<file path="src/rtl/md_pkg.sv">
// ----------------------------------------------------------------------------
// md_pkg
//
// Purpose:
//   Shared definitions for the multiply/divide datapath. The decoder, the
//   MD unit and the EX-stage issue controller use these so that all three
//   agree on what each MD op class means.
//
// Contents:
//   OP_*       4-bit MD op class carried down the pipeline
//   MDSEL_*    3-bit operation select presented to the MD unit
//   md_state_e IDLE/BUSY state of the shadow busy tracker
//   is_md()    op class touches the MD unit or HI/LO at all
//   is_start() op class launches a multi-cycle operation
//
// Op classes 9..15 are not defined and are treated exactly like OP_NONE.
// ----------------------------------------------------------------------------
package md_pkg;

    localparam logic [3:0] OP_NONE  = 4'd0;
    localparam logic [3:0] OP_MULT  = 4'd1;
    localparam logic [3:0] OP_MULTU = 4'd2;
    localparam logic [3:0] OP_DIV   = 4'd3;
    localparam logic [3:0] OP_DIVU  = 4'd4;
    localparam logic [3:0] OP_MTHI  = 4'd5;
    localparam logic [3:0] OP_MTLO  = 4'd6;
    localparam logic [3:0] OP_MFHI  = 4'd7;
    localparam logic [3:0] OP_MFLO  = 4'd8;

    localparam logic [2:0] MDSEL_NONE  = 3'd0;
    localparam logic [2:0] MDSEL_MULT  = 3'd1;
    localparam logic [2:0] MDSEL_MULTU = 3'd2;
    localparam logic [2:0] MDSEL_DIV   = 3'd3;
    localparam logic [2:0] MDSEL_DIVU  = 3'd4;
    localparam logic [2:0] MDSEL_MTHI  = 3'd5;
    localparam logic [2:0] MDSEL_MTLO  = 3'd6;

    typedef enum logic {
        ST_IDLE = 1'b0,
        ST_BUSY = 1'b1
    } md_state_e;

    // Any op that touches the MD unit or HI/LO (mult/div/mt*/mf*).
    function automatic logic is_md(input logic [3:0] op);
        return (op >= OP_MULT) && (op <= OP_MFLO);
    endfunction

    // Ops that launch a multi-cycle multiply or divide.
    function automatic logic is_start(input logic [3:0] op);
        return (op >= OP_MULT) && (op <= OP_DIVU);
    endfunction

    // Ops whose class maps directly onto an MDsel code (mult..mtlo).
    function automatic logic has_sel(input logic [3:0] op);
        return (op >= OP_MULT) && (op <= OP_MTLO);
    endfunction

    // Multiply-type starts use the shorter latency; divides use the longer one.
    function automatic logic is_mult(input logic [3:0] op);
        return (op == OP_MULT) || (op == OP_MULTU);
    endfunction

endpackage

</file>
<file path="src/rtl/md_busy_cnt.sv">
// ----------------------------------------------------------------------------
// md_busy_cnt
//
// Purpose:
//   Loadable down-counter that shadows the MD unit's internal latency. A load
//   puts the tracker into BUSY with the operation's cycle count; it then
//   counts down once per cycle and drops back to IDLE after the last busy
//   cycle. busy is high for exactly load_val cycles after the load edge.
//
// Ports:
//   clk       in   1      clock
//   reset     in   1      synchronous, active-high
//   load      in   1      start of a new operation (wins over counting down)
//   load_val  in   CNT_W  busy length of the new operation, must be >= 1
//   busy      out  1      registered, high while state is BUSY
// ----------------------------------------------------------------------------
module md_busy_cnt
    import md_pkg::*;
#(
    parameter int CNT_W = 4
) (
    input  logic             clk,
    input  logic             reset,
    input  logic             load,
    input  logic [CNT_W-1:0] load_val,
    output logic             busy
);

    md_state_e        state_q;
    md_state_e        state_d;
    logic [CNT_W-1:0] cnt_q;
    logic [CNT_W-1:0] cnt_d;

    // State and counter registers; reset returns to IDLE with an empty count
    // even if an operation was in flight.
    always_ff @(posedge clk) begin
        if (reset) begin
            state_q <= ST_IDLE;
            cnt_q   <= '0;
        end else begin
            state_q <= state_d;
            cnt_q   <= cnt_d;
        end
    end

    // A load always (re)starts the countdown, even mid-operation, so the
    // shadow stays aligned with the MD unit which also restarts on a start
    // pulse. Otherwise BUSY counts down and leaves on the cnt == 1 cycle.
    always_comb begin
        state_d = state_q;
        cnt_d   = cnt_q;
        if (load) begin
            state_d = ST_BUSY;
            cnt_d   = load_val;
        end else begin
            case (state_q)
                ST_IDLE: begin
                    cnt_d = '0;
                end
                ST_BUSY: begin
                    if (cnt_q == CNT_W'(1)) begin
                        state_d = ST_IDLE;
                        cnt_d   = '0;
                    end else begin
                        cnt_d = cnt_q - CNT_W'(1);
                    end
                end
                default: begin
                    state_d = ST_IDLE;
                    cnt_d   = '0;
                end
            endcase
        end
    end

    assign busy = (state_q == ST_BUSY);

endmodule

</file>
<file path="src/rtl/md_issue_ctrl.sv">
// ----------------------------------------------------------------------------
// md_issue_ctrl
//
// Purpose:
//   EX-stage issue/interlock controller sitting directly in front of the
//   multiply/divide unit. It decodes the E-stage MD op class into the unit's
//   start/MDsel/mfsel/operand inputs, keeps a shadow busy countdown matching
//   the unit's latency, and stalls D so no MD-class instruction leaves D
//   while an MD operation is in flight.
//
// Optional feature:
//   MD_PERF_CNT_EN  when defined, perf_stall_cnt counts stall_d cycles
//                   (saturating); when undefined it is tied to zero.
//
// Ports:
//   clk             in   1   clock
//   reset           in   1   synchronous, active-high
//   d_valid         in   1   D stage holds a real instruction
//   d_op            in   4   D-stage MD op class
//   e_valid         in   1   E stage holds a real instruction
//   e_op            in   4   E-stage MD op class
//   e_rs_val        in   32  forwarded rs value in E
//   e_rt_val        in   32  forwarded rt value in E
//   md_start        out  1   start pulse to the MD unit (comb)
//   md_sel          out  3   MDsel to the MD unit (comb)
//   md_mfsel        out  1   0 = read HI, 1 = read LO (comb)
//   md_a            out  32  operand A = e_rs_val (comb)
//   md_b            out  32  operand B = e_rt_val (comb)
//   busy            out  1   shadow busy (registered)
//   stall_d         out  1   freeze PC/IF/D and bubble E (comb)
//   protocol_err    out  1   sticky: MD op reached E while busy
//   perf_stall_cnt  out 32   MD stall-cycle count
// ----------------------------------------------------------------------------
module md_issue_ctrl
    import md_pkg::*;
#(
    parameter int MULT_CYCLES = 5,
    parameter int DIV_CYCLES  = 10,
    parameter int CNT_W       = 4
) (
    input  logic        clk,
    input  logic        reset,
    input  logic        d_valid,
    input  logic [3:0]  d_op,
    input  logic        e_valid,
    input  logic [3:0]  e_op,
    input  logic [31:0] e_rs_val,
    input  logic [31:0] e_rt_val,
    output logic        md_start,
    output logic [2:0]  md_sel,
    output logic        md_mfsel,
    output logic [31:0] md_a,
    output logic [31:0] md_b,
    output logic        busy,
    output logic        stall_d,
    output logic        protocol_err,
    output logic [31:0] perf_stall_cnt
);

    logic             e_md;
    logic [CNT_W-1:0] load_val;
    logic             protocol_err_q;

    // Issue decode. Only a valid E-stage instruction may select or start the
    // unit; undefined op classes fall through to MDSEL_NONE. mfsel only
    // steers the HI/LO read mux, so it follows e_op directly.
    always_comb begin
        md_start = 1'b0;
        md_sel   = MDSEL_NONE;
        e_md     = 1'b0;
        if (e_valid) begin
            md_start = is_start(e_op);
            e_md     = is_md(e_op);
            if (has_sel(e_op)) begin
                md_sel = e_op[2:0];
            end
        end
    end

    assign md_mfsel = (e_op == OP_MFLO);
    assign md_a     = e_rs_val;
    assign md_b     = e_rt_val;

    assign load_val = is_mult(e_op) ? CNT_W'(MULT_CYCLES) : CNT_W'(DIV_CYCLES);

    md_busy_cnt #(
        .CNT_W    (CNT_W)
    ) u_busy_cnt (
        .clk      (clk),
        .reset    (reset),
        .load     (md_start),
        .load_val (load_val),
        .busy     (busy)
    );

    // md_start is included so the D-stage op is held back in the same cycle
    // that a new operation launches, before busy has had a chance to rise.
    // Moves to/from HI/LO wait too, since HI/LO are undefined mid-operation.
    assign stall_d = d_valid & is_md(d_op) & (busy | md_start);

    // Any MD op reaching E while busy means the interlock was bypassed
    // upstream; latch it until reset for debug visibility.
    always_ff @(posedge clk) begin
        if (reset) begin
            protocol_err_q <= 1'b0;
        end else if (e_md && busy) begin
            protocol_err_q <= 1'b1;
        end
    end

    assign protocol_err = protocol_err_q;

`ifdef MD_PERF_CNT_EN
    logic [31:0] perf_q;

    // Stall-cycle counter; holds at all-ones rather than wrapping.
    always_ff @(posedge clk) begin
        if (reset) begin
            perf_q <= '0;
        end else if (stall_d && (perf_q != 32'hFFFF_FFFF)) begin
            perf_q <= perf_q + 32'd1;
        end
    end

    assign perf_stall_cnt = perf_q;
`else
    assign perf_stall_cnt = 32'd0;
`endif

endmodule

</file>
<file path="config.mk">
export PLATFORM = ihp-sg13g2
export DESIGN_NAME = md_issue_ctrl
export DESIGN_NICKNAME = d
export VERILOG_FILES = /design/src/rtl/md_pkg.sv /design/src/rtl/md_busy_cnt.sv /design/src/rtl/md_issue_ctrl.sv
export SDC_FILE = /design/constraint.sdc
export NUM_CORES = 1
export LEC_CHECK = 0
export BUFFER_PORTS_ARGS = -buffer_cell sg13g2_buf_4
export CAP_MARGIN = 10
export CORE_MARGIN = 17
export CORE_UTILIZATION = 30
export CTS_CLUSTER_SIZE = 5
export DETAILED_ROUTE_END_ITERATION = 10
export GPL_ROUTABILITY_DRIVEN = 1
export PLACE_DENSITY_LB_ADDON = 0.3
export REMOVE_ABC_BUFFERS = 1
export SETUP_SLACK_MARGIN = 0.4
export SLEW_MARGIN = 5
export SYNTH_ARGS = -nofsm -noshare
export SYNTH_HDL_FRONTEND = slang
export SYNTH_SLANG_ARGS = --single-unit
</file>
<file path="constraint.sdc">
create_clock -name clk -period 1.7 [get_ports clk]
set_input_delay 0 -clock clk [delete_from_list [all_inputs] [get_ports clk]]
set_output_delay 0 -clock clk [all_outputs]
set_load 0.01 [all_outputs]
</file>
# Word-level counts from Yosys, hierarchy flattened
# Cells that the tools add are included.
[word_totals]
register_bits = 6
in_bits = 76
output_inout_bits = 104
elab_cells = 35
[classes]
add_sub_neg = 1
magnitude_cmp = 6
n_eq_ne = 4
mux = 11
bitwise = 4
reduce_logical = 6
[ops]
columns = ["operator", "n"]
rows = [
  ["$mux 4", 3],
  ["$eq 4x1->1 const B", 2],
  ["$ge 4x1->1 const B", 2],
  ["$le 4x3->1 const B", 2],
  ["$le 4x4->1 const B", 2],
  ["$pmux 4 s2", 1],
  ["$mux 3", 2],
  ["$logic_and 1x1->1", 5],
  ["$mux 1", 5],
  ["$eq 4x2->1 const B", 1],
  ["$eq 4x4->1 const B", 1],
  ["$sub 4x1->4 const B", 1],
  ["$and 1x1->1", 2],
  ["$logic_or 1x1->1", 1],
  ["$not 1->1", 1],
  ["$or 1x1->1", 1],
]

# Logic depth before layout (Yosys ltp)
# Gate-level depths: netlist of the first run.
[logic_depth]
ltp_word = 5
mapped_depth = 5
mapped_depth_nobuf = 4

# By module
# A second synthesis of the first run with hierarchy kept.
[hier_totals]
cells_unflattened = 155
hier_area_um2 = 1478.7
[by_module_without_submodules]
columns = ["mod", "n_inst", "cells_each", "area_per_inst_um2", "seq_area_each_um2"]
rows = [
  ["md_issue_ctrl", 1, 125, 997.9, 49.0],
  ["md_busy_cnt", 1, 30, 480.8, 244.9],
]

# Worst setup path before layout of the first run
# OpenSTA, ideal clock, no wires.
[synth_path]
path_type = "reg-to-reg"
start = "register u_busy_cnt.cnt_q[0]"
end = "register u_busy_cnt.cnt_q[3]"
setup_ns = 0.123
t_arrival_ns = 0.582
required_ns = 1.577
slack_ns = 0.994
path_stages_with_launch = 5
n_path_buf = 0
period_less_slack_ns = 0.706
cell_sequence = "dfrbpq_1 > nor3_1 > xor2_1 > nand3_1 > a21oi_1"
[synth_between]
elab_chain_len = 4
word_cells_on_any_way = 5
classes_between = "1 x add/sub; 1 x eq/ne; 3 x mux"
[synth_rtl]
columns = ["element", "line_no", "source"]
rows = [
  ["start, declared", "md_busy_cnt.sv:31", "logic [CNT_W-1:0] cnt_q;"],
  ["start signal, assigned", "md_busy_cnt.sv:42", "cnt_q <= cnt_d;"],
  ["$sub 4x1->4 or $eq 4x1->1 (tied branches)", "md_busy_cnt.sv:65, md_busy_cnt.sv:61", ""],
  ["$mux 4 (*)", "md_busy_cnt.sv:61", "if (cnt_q == CNT_W'(1)) begin"],
  ["$pmux 4 s2 (*)", "md_busy_cnt.sv:56", "case (state_q)"],
  ["$mux 4 (*)", "md_busy_cnt.sv:52", "if (load) begin"],
]
# Every way passes the cells marked *; elsewhere a longest branch is shown, timed or not.
# A chain may end at the register's enable or synchronous reset.

# Worst setup path after layout of the first run
# Same ends and word-level chain as after synthesis.

==> flow_summary_export.csv, run 1 <==
group,metric,value,unit
run_status,status,"completed",
sta,tightest_slew,0.170,ns
cts,cts_made_buffers,3,
floorplanning,io_pins,180,
sta,setup_viol_count_final,0,
global_route,grt_pass1_wl,8.27,mm
cts,clk_path_buf_depth,2,
critical_path,crit_chain,"nor3_1 -> xor2_1 -> nand3_1 -> a21oi_1",
logic_synthesis,syn-cell-area,1440,um^2
finish,register_area,294,um^2
finish,stdcell_count,110,
detailed_routing,drt-pass1-iter-count,2,
cts,postCtsHoldBufs,1,
logic_synthesis,seq_area_frac_synth,20.5,%
critical_path,slowest_delay,0.21,ns
power,ir_drop,1080,uV
logic_synthesis,avgSynthCellArea,9.78,um^2
critical_path,crit_start,"u_busy_cnt.cnt_q[0]$_SDFF_PP0_",
cts,cts_tree,"done",
logic_synthesis,yosys-top-cells-area,"buf_1 48%, dfrbpq_1 20%, a21oi_1 4.4%",
detailed_routing,routed_wl,6.72,mm
sta,hold_viol,0,
logic_synthesis,ys_ff_latch,6,
logic_synthesis,synth_xor_area_share,6.06,%
critical_path,endpoint_kind,"register",
floorplanning,start_util,32.6,%
detailed_routing,vias_per_cell,5.85,
critical_path,crit_type,"reg2reg",
sta,fin_setup_tns,0,ns
power,power.density,263,nW/um^2
critical_path,r2r_start,"u_busy_cnt.cnt_q[0]$_SDFF_PP0_",
sta,fin_crit_sh,46.1,%
finish,antenna-diode-count,0,
power,leakagePower,199,nW
global_route,grt_pass1_vias,738,
detailed_routing,route.detailed.drc,0,
detailed_routing,drtAntennaViolNets,0,
detailed_routing,drtIter0Drc,30,
detailed_routing,vias,644,
floorplanning,die_h,103,um
cts,clk_latency,0.15,ns
sta,rsz0062_at_grt,"no",
logic_synthesis,synth_warnings,1,
sta,slew_violations,0,
global_route,grtUsageTotal,8.48,%
floorplanning,dieArea,10700,um^2
logic_synthesis,ys_types,24,
place,port-buffer-count,19,
global_route,antenna_found_initial,0,
sta,maxSlewHeadroom,93.2,%
finish,area_delta_synth_final,-8.59,%
logic_synthesis,yosys.area.top_type,"buf_1",
cts,postCtsSetupBuffers,0,
global_route,grt_max_degree,9,
critical_path,arrival,0.81,ns
critical_path,regToRegSetupSlack,0.92,ns
cts,cts_max_level,1,
cts,cts_sinks,6,
sta,skew,0.00327,ns
hold_path,hold_path_class,"in2out",
power,p_total,346,uW
critical_path,ff2ff_path_depth,4,
critical_path,critPathMaxFanout,4,
logic_synthesis,synth_comb_area_leader,"buffers and inverters",
floorplanning,num_tap_cells,0,
critical_path,critPathCapture,"u_busy_cnt.cnt_q[3]$_SDFF_PP0_",
finish,multiInputGateArea,396,um^2
sta,drv_fanout,0,
finish,drive_gt1_share,21.8,%
logic_synthesis,synth-compound-area-share,5.68,%
place,place.gp.congestion,0.581,
cts,cts-root-buf,"buf_2",
logic_synthesis,synth_top_area_share,48.5,%
floorplanning,coreArea,4410,um^2
logic_synthesis,yosys.area_share.simple,15.8,%
finish,fill_cells,302,
logic_synthesis,syn_inst,147,
sta,finalCriticalPeriod,0.784,ns
floorplanning,placement_rows,17,
cts,clk_pin_slew,0.04,ns
critical_path,crit_required,1.73,ns
floorplanning,fp.dieW,103,um
place,dpl.hpwl,5.98,mm
run,cap_violations,0,
critical_path,start_kind,"register",
logic_synthesis,yosys-mux-area-fraction,0,%
cts,cts_resized,0,
critical_path,worst_path_max_delay_cell,"dfrbpq_1",
global_route,grt_overflow,0,
detailed_routing,post_drt_wl_per_cell,61.1,um
sta,max_freq,1.28,GHz
critical_path,rr_endpoint,"u_busy_cnt.cnt_q[3]$_SDFF_PP0_",
place,dp.cells,106,
finish,final_nets,188,
## cell usage after synthesis
cell type and number:
nand3_1 5, inv_1 4, nor3_1 2, nand2b_1 1, xnor2_1 4, nor2b_1 1
nor2_1 1, nor2b_2 1, nor4_1 1, nand2_1 4, tiehi 1, a21oi_1 7
and2_1 1, buf_4 1, and3_1 2, nor3_2 1, tielo 1, buf_1 96
or3_1 1, dfrbpq_1 6, or2_1 1, xor2_1 2, o21ai_1 2, nand3b_1 1
## layout make-up
cell class              instances  share of cell area (%)
multi-input cells              38                    30.1
repair buffers                 21                    22.8
flip-flops and latches          6                    22.4
tie cells                      38                    21.0
clock buffers                   3                    2.07
inverters                       4                    1.66
## worst min path at each step
stage	start	end	depth (start not counted)
finish	e_rt_val[8]	md_b[8]	0
global route	e_rs_val[5]	md_a[5]	0
CTS	e_rt_val[9]	md_b[9]	0
detailed placement	e_rt_val[9]	md_b[9]	0
global placement	e_rt_val[9]	md_b[9]	0
floorplan	e_rs_val[0]	md_a[0]	0
## registers in the layout (all words and copies together) (netlist names)
name,count
protocol_err,1
u_busy_cnt.busy,1
u_busy_cnt.cnt_q,4
## kinds of logic after synthesis
| family | count (synthesis) |
|---|---|
| other cells | 2 |
| xor+xnor | 6 |
| buf+inv | 101 |
| compound gates | 9 |
| simple gates | 23 |
| flops | 6 |
## layout by cell type (no fill, tap or decap)
master          n
and3_1          2
and2_1          1
dlygate4sd3_1   1
nand2b_1        1
nor3_1          2
nor2b_2         1
buf_4          19
a21oi_1         7
o21ai_1         2
xor2_1          2
nand2_1         4
tielo          32
dfrbpq_1        6
buf_2           3
or2_1           1
nor4_1          1
nor2b_1         1
nand3_1         5
xnor2_1         4
inv_1           4
buf_1           1
nor2_1          1
nand3b_1        1
nor3_2          1
tiehi           6
or3_1           1
## worst max-delay path: cells and delay by family, from the launching register on
family                    cells  cell delay (ns)
and+or+nand+nor               2             0.23
xor gates and xnor gates      1             0.15
DFF                           1             0.21
AOI/OAI and AO/OA             1             0.08
## per-layer routing
metal	track usage (%)	up-vias	wire length, um
Metal5	5.18	-	1050
Metal4	0.549	38	111
Metal3	17.2	40	3970
Metal2	9.01	309	1580
Metal1	-	257	-
## stage by stage
| stage | cell area (um^2) | hold slack [ns] | utilization [%] | setup slack, ns |
|---|---|---|---|---|
| finish | 1310 | 0.000269 | 29.8 | 0.916 |
| global route | 1310 | 0.000691 | 29.8 | 0.816 |
| CTS | 1310 | 0.000896 | 29.8 | 0.911 |
| detailed placement | 1270 | 0.000896 | 28.8 | 0.891 |
| global placement | 1270 | 0.000896 | 28.8 | 0.881 |
| floorplan | 987 | 0 | - | 0.994 |
## report_power, final
part | internal, mW | switching [mW]
logic | 0.0339 | 0.0421
clock network | 0.0346 | 0.0312
registers | 0.199 | 0.00434
Note: power is estimated with default switching activity, not from simulation.
==> run 2, diff against run 1 <==
--- a/config.mk
+++ b/config.mk
@@ -8,7 +8,7 @@
 export BUFFER_PORTS_ARGS = -buffer_cell sg13g2_buf_4
 export CAP_MARGIN = 10
 export CORE_MARGIN = 17
-export CORE_UTILIZATION = 30
+export CORE_UTILIZATION = 28
 export CTS_CLUSTER_SIZE = 5
 export DETAILED_ROUTE_END_ITERATION = 10
 export GPL_ROUTABILITY_DRIVEN = 1
==> constraint.sdc (replaced) <==
create_clock -name clk -period 0.8 [get_ports clk]
set_input_delay 0 -clock clk [delete_from_list [all_inputs] [get_ports clk]]
set_output_delay 0 -clock clk [all_outputs]
set_load 0.01 [all_outputs]
==> run 2 against run 1 <==
Effect of this change: the run now ends with hold timing unresolved; clock skew fell by 0.0022 ns; count of clock-buffer cells in the layout stayed put; total power increased to 2.6 times the previous value; sequential power grew 120%; global-route usage rose by 0.20 points; largest power group unchanged; clock power grew to 3.1 times the previous value; critical path type unchanged; critical path depth is the same; combinational power grew to 3.3 times the previous value; critical endpoint is now u_busy_cnt.busy$_SDFF_PP0_; routed wire length rose by 10%; final cell count rose by 12%.
==> flow_summary_export.csv, run 2 (synthesis gave the netlist of run 1 again) <==
group,metric,value,unit
sta,setup_viol_count_final,0,
finish,multiInputGateArea,432,um^2
critical_path,rr_endpoint,"u_busy_cnt.busy$_SDFF_PP0_",
global_route,antenna_found_initial,0,
finish,drive_gt1_share,39.0,%
finish,largest_reg_flops,4,
cts,cts_sinks,6,
finish,regMostFlops,"u_busy_cnt.cnt_q",
floorplanning,die_h,106,um
place,port-buffer-count,19,
global_route,grt_max_degree,8,
floorplanning,io_pins,180,
floorplanning,dieArea,11200,um^2
cts,cts_made_buffers,3,
detailed_routing,post_drt_wl_per_cell,60.3,um
detailed_routing,drtIter0Drc,20,
floorplanning,placement_rows,18,
critical_path,crit_type,"reg2reg",
sta,rsz0062_at_grt,"yes",
global_route,grt_pass1_vias,863,
finish,antenna-diode-count,0,
power,power.density,516,nW/um^2
sta,hold_viol,6,
critical_path,arrival,0.78,ns
floorplanning,start_util,29.7,%
critical_path,crit_required,0.85,ns
sta,tightest_slew,0.143,ns
sta,maxSlewHeadroom,94.3,%
critical_path,worst_path_max_delay_cell,"dfrbpq_2",
critical_path,cp_top_family,"simple AND/OR/NAND/NOR gates",
finish,final_nets,201,
cts,clk_pin_slew,0.03,ns
detailed_routing,metal3_length,3.99,mm
global_route,grtUsageTotal,8.67,%
sta,fin_setup_tns,0,ns
sta,skew,0.00112,ns
detailed_routing,drtAntennaViolNets,0,
detailed_routing,metal2_length,1.80,mm
sta,max_freq,1.36,GHz
detailed_routing,vias_per_cell,6.22,
sta,whs,-0.0118,ns
hold_path,hold_path_class,"in2reg",
floorplanning,num_tap_cells,0,
power,ir_drop,5480,uV
critical_path,slowest_delay,0.20,ns
run,cap_violations,0,
place,place.gp.congestion,0.653,
sta,slew_violations,0,
critical_path,regToRegSetupSlack,0.06,ns
power,leakagePower,209,nW
sta,drv_fanout,0,
critical_path,ff2ff_path_depth,4,
run_status,status,"finished with violations",
critical_path,start_kind,"register",
cts,cts-root-buf,"buf_4",
sta,finalCriticalPeriod,0.736,ns
detailed_routing,metal4WireLength,249,um
detailed_routing,routed_wl,7.41,mm
cts,cts_max_level,1,
cts,clk_latency,0.16,ns
sta,fin_crit_sh,92.0,%
detailed_routing,vias,765,
critical_path,crit_chain,"buf_2 -> nor4_2 -> o21ai_1 -> nor2b_1",
detailed_routing,route.detailed.drc,0,
finish,register_area,303,um^2
finish,most-common-layout-cells,"32 x tielo, 11 x buf_4, 11 x buf_8, 6 x buf_2, 6 x tiehi",
hold_path,hold-path-endpoint,"u_busy_cnt.busy$_SDFF_PP0_",
hold_path,worstHoldStart,"reset",
power,p_total,894,uW
floorplanning,coreArea,4830,um^2
global_route,grt_overflow,0,
critical_path,critPathBufInv,1,
detailed_routing,drt-pass1-iter-count,4,
critical_path,endpoint_kind,"register",
run_status,violations,"hold timing",
floorplanning,fp.dieW,106,um
critical_path,critPathMaxFanout,4,
finish,layout_commonest_cell,"tielo",
hold_path,hold_path_depth,2,
finish,fill_cells,317,
cts,clk_path_buf_depth,2,
global_route,grt_pass1_wl,8.92,mm
finish,area_delta_synth_final,20.6,%
critical_path,r2r_start,"u_busy_cnt.cnt_q[1]$_SDFF_PP0_",
place,dpl.hpwl,6.05,mm
cts,cts_tree,"done",
==> run 2: layer usage <==
metal / vias to the layer above / GRT usage [%] / part of all wire, %
Metal5: - / 6.47 / 18
Metal4: 48 / 0.970 / 3.4
Metal3: 59 / 16.1 / 54
Metal2: 374 / 9.44 / 24
Metal1: 284 / - / -
==> run 2: worst max path at each step <==
| stage | from | endpoint | slack [ns] | cells past startpoint |
|---|---|---|---|---|
| after floorplan | u_busy_cnt.cnt_q[0]$_SDFF_PP0_ | u_busy_cnt.cnt_q[3]$_SDFF_PP0_ | 0.09 | 4 |
| after global placement | e_op[1] | u_busy_cnt.cnt_q[2]$_SDFF_PP0_ | 0.06 | 6 |
| after detailed placement | u_busy_cnt.cnt_q[0]$_SDFF_PP0_ | u_busy_cnt.cnt_q[3]$_SDFF_PP0_ | 0.04 | 4 |
| after CTS | u_busy_cnt.cnt_q[1]$_SDFF_PP0_ | u_busy_cnt.cnt_q[3]$_SDFF_PP0_ | 0.09 | 4 |
| after global routing | u_busy_cnt.cnt_q[1]$_SDFF_PP0_ | u_busy_cnt.busy$_SDFF_PP0_ | 0.01 | 4 |
| final | u_busy_cnt.cnt_q[1]$_SDFF_PP0_ | u_busy_cnt.busy$_SDFF_PP0_ | 0.06 | 4 |
==> run 2: cell type report <==
cell class	instances	share of cell area [%]
inverter	4	1.78
multi-input combinational	38	24.9
tie	38	15.9
timing repair buffer	34	37.4
clock buffer	3	2.51
sequential	6	17.5
==> run 2: worst register-to-register path: cells and delay by family (launching register included) <==
kind                   cells  stage delay (ns)
AOI/OAI and AO/OA          1             0.10
DFF                        1             0.20
buffers and inverters      1             0.09
and+or+nand+nor            2             0.24
==> run 2: timing repair <==
action | CTS | global route
pin swaps | 18 | 6
resized for setup | 29 | 12
endpoints found under the hold margin | 6 | 6
setup endpoints to repair | 14 | 14
setup buffers | 11 | 1
==> run 2: metrics by stage <==
step	instance area, um^2	instances	setup WS, ns	util [%]
3_5_place_dp	1290	108	0.0386	26.6
6_report	1730	123	0.0638	35.8
3_3_place_gp	1290	108	0.0558	26.6
2_1_floorplan	987	86	0.0945	-
5_1_grt	1730	123	0.0124	35.8
4_1_cts	1620	122	0.0890	33.4
==> run 2: report_power, final <==
| group | total, mW | switching, mW | internal (mW) |
|---|---|---|---|
| sequential | 0.440 | 0.0115 | 0.429 |
| combinational | 0.249 | 0.108 | 0.141 |
| clock | 0.205 | 0.0680 | 0.136 |
| total | 0.894 | 0.187 | 0.706 |
==> run 3, diff against run 2 <==
--- a/config.mk
+++ b/config.mk
@@ -5,9 +5,9 @@
 export SDC_FILE = /design/constraint.sdc
 export NUM_CORES = 1
 export LEC_CHECK = 0
+export ABC_AREA = 1
 export BUFFER_PORTS_ARGS = -buffer_cell sg13g2_buf_4
 export CAP_MARGIN = 10
-export CORE_MARGIN = 17
 export CORE_UTILIZATION = 28
 export CTS_CLUSTER_SIZE = 5
 export DETAILED_ROUTE_END_ITERATION = 10
==> run 3 against run 2 <==
Effect of this change: the run still ends with hold timing unresolved; via count down 11%; register-to-register slack better by 0.02 ns; synthesized area up 1.4%; largest cell class unchanged; critical endpoint is now u_busy_cnt.cnt_q[3]$_SDFF_PP0_; highest routed layer unchanged.
==> flow_summary_export.csv, run 3 <==
group,metric,value,unit
sta,fin_crit_sh,89.5,%
place,port-buffer-count,19,
detailed_routing,drt-pass1-iter-count,4,
cts,cts_made_buffers,3,
detailed_routing,route.detailed.drc,0,
sta,setup_viol_count_final,0,
power,p_comb_share,26.4,%
finish,antenna-diode-count,0,
finish,regMostFlops,"u_busy_cnt.cnt_q",
global_route,antenna_found_initial,0,
logic_synthesis,syn_inst,155,
place,place.gp.congestion,0.587,
global_route,grt_max_degree,7,
critical_path,rr_endpoint,"u_busy_cnt.cnt_q[3]$_SDFF_PP0_",
cts,clk_path_buf_depth,2,
sta,skew,0.00118,ns
hold_path,worstHoldStart,"reset",
critical_path,ff2ff_path_depth,6,
hold_path,hold-path-endpoint,"u_busy_cnt.cnt_q[2]$_SDFF_PP0_",
floorplanning,start_util,29.9,%
logic_synthesis,yosys-top-cells-area,"buf_1 48%, dfrbpq_1 20%, a21oi_1 5.0%",
detailed_routing,drtAntennaViolNets,0,
logic_synthesis,synth_common_cells,"96 x buf_1, 8 x a21oi_1, 8 x inv_1, 8 x nand2_1",
finish,area_delta_synth_final,12.7,%
detailed_routing,post_drt_wl_per_cell,58.3,um
floorplanning,die_h,107,um
hold_path,hold_path_depth,2,
place,dpl.hpwl,6.49,mm
power,ir_drop,2610,uV
detailed_routing,vias_per_cell,5.35,
sta,finalCriticalPeriod,0.716,ns
global_route,grt_pass1_vias,776,
detailed_routing,drtIter0Drc,39,
logic_synthesis,avgSynthCellArea,9.40,um^2
cts,clk_latency,0.16,ns
critical_path,crit_required,0.84,ns
run,cap_violations,0,
floorplanning,placement_rows,18,
sta,rsz0062_at_grt,"yes",
sta,drv_fanout,0,
finish,most-common-layout-cells,"32 x tielo, 15 x buf_4, 7 x buf_8",
cts,cts_max_level,1,
run_status,violations,"hold timing",
sta,whs,-0.0160,ns
cts,clk_pin_slew,0.03,ns
global_route,grt_pass1_wl,8.91,mm
run_status,status,"finished with violations",
place,dpl-instance-area,1310,um^2
cts,cts-root-buf,"buf_4",
finish,multiInputGateArea,448,um^2
detailed_routing,metal2_length,2.16,mm
power,power.share.sequential,49.2,%
logic_synthesis,ys_ff_latch,6,
sta,hold_viol,6,
floorplanning,coreArea,4870,um^2
detailed_routing,vias,680,
finish,final_nets,205,
floorplanning,dieArea,11500,um^2
power,power.density,540,nW/um^2
logic_synthesis,yosysMostFrequentCell,"buf_1",
logic_synthesis,yosys.area.top_type,"buf_1",
detailed_routing,routed_wl,7.40,mm
critical_path,r2r_start,"u_busy_cnt.cnt_q[1]$_SDFF_PP0_",
finish,largest_reg_flops,4,
logic_synthesis,synth_warnings,1,
power,p_int,684,uW
critical_path,crit_start,"u_busy_cnt.cnt_q[1]$_SDFF_PP0_",
power,leakagePower,215,nW
logic_synthesis,ys_types,21,
cts,cts_tree,"done",
critical_path,start_kind,"register",
global_route,grtUsageTotal,8.63,%
critical_path,endpoint_kind,"register",
detailed_routing,metal3_length,4.75,mm
logic_synthesis,ys.flop_type,"dfrbpq_1",
logic_synthesis,seq_area_frac_synth,20.2,%
cts,cts_sinks,6,
power,p_sw,203,uW
sta,tightest_slew,0.273,ns
floorplanning,fp.dieW,107,um
global_route,grt_overflow,0,
hold_path,hold_path_class,"in2reg",
sta,maxSlewHeadroom,89.1,%
critical_path,critPathMaxFanout,2,
detailed_routing,top_layer,"Metal5",
critical_path,regToRegSetupSlack,0.08,ns
sta,max_freq,1.40,GHz
logic_synthesis,syn-cell-area,1460,um^2
finish,fill_cells,321,
critical_path,crit_type,"reg2reg",
floorplanning,num_tap_cells,0,
sta,fin_setup_tns,0,ns
logic_synthesis,synth_top_area_share,47.8,%
finish,final_area,1640,um^2
power,clkPwrFrac,24.4,%
critical_path,arrival,0.76,ns
finish,drive_gt1_share,40.2,%
floorplanning,io_pins,180,
finish,layout_commonest_cell,"tielo",
power,sw_frac_of_total,22.8,%
detailed_routing,metal4WireLength,51,um
finish,register_area,301,um^2
sta,slew_violations,0,
-- run 3: cells by family after synthesis --
| family | count (synthesis) | synth area share, % |
|---|---|---|
| other | 2 | 0.996 |
| AO/OA/AOI/OAI | 8 | 4.98 |
| flip-flops | 6 | 20.2 |
| AND/OR/NAND/NOR | 30 | 18.6 |
| XOR/XNOR | 4 | 3.99 |
| buffers and inverters | 105 | 51.3 |
-- run 3: worst max path at each step --
stage / slack (ns) / end
2_1_floorplan: 0.08 / u_busy_cnt.cnt_q[3]$_SDFF_PP0_
3_3_place_gp: 0.03 / u_busy_cnt.cnt_q[3]$_SDFF_PP0_
3_5_place_dp: 0.01 / u_busy_cnt.cnt_q[3]$_SDFF_PP0_
4_1_cts: 0.06 / u_busy_cnt.cnt_q[3]$_SDFF_PP0_
5_1_grt: 0.03 / u_busy_cnt.cnt_q[3]$_SDFF_PP0_
6_report: 0.08 / u_busy_cnt.cnt_q[3]$_SDFF_PP0_
-- run 3: metrics by stage --
stage | total power, mW | util (%) | hold WS [ns] | instances | worst slack [ns]
after floorplan | 0.527 | - | 0 | 95 | 0.0841
after global placement | 0.595 | 26.8 | 0.0000708 | 115 | 0.0301
after detailed placement | 0.596 | 26.8 | 0.0000708 | 115 | 0.0118
after CTS | 0.867 | 32.6 | -0.0193 | 126 | 0.0639
after global routing | 0.928 | 33.7 | -0.0171 | 127 | 0.0254
final | 0.887 | 33.7 | -0.0160 | 127 | 0.0840
-- run 3: layer usage --
metal	vias up	GRT usage, %
Metal1	290	-
Metal2	338	11.1
Metal3	34	19.7
Metal4	18	0
Metal5	-	2.08
-- run 3: repair_timing --
item / CTS / global route
hold endpoints to repair: 6 / 6
setup buffers: 8 / 1
endpoints found under the setup margin: 14 / 14
gates resized for setup: 29 / 7
pin swaps: 9 / 5
-- run 3: cell type report --
class                      instances  share of cell area (%)
clock buffer                       3                    2.65
inverter                           9                    4.97
multi-input combinational         42                    27.3
sequential                         6                    18.3
tie                               38                    16.8
timing repair buffer              29                    29.9
-- run 3: critical path: stages, from the launching register on --
cell and delay [ns]:
dfrbpq_2 0.19, nor2_2 0.08, nand2_2 0.05, xnor2_1 0.10, nor2_1 0.06, nand2_1 0.05, a21oi_1 0.06
-- run 3: power by group through the flow --
stage / combinational [mW] / clock (mW) / sequential, mW
finish: 0.234 / 0.217 / 0.436
global route: 0.256 / 0.235 / 0.437
CTS: 0.212 / 0.220 / 0.435
detailed placement: 0.161 / 0 / 0.436
global placement: 0.159 / 0 / 0.436
floorplan: 0.0923 / 0 / 0.435
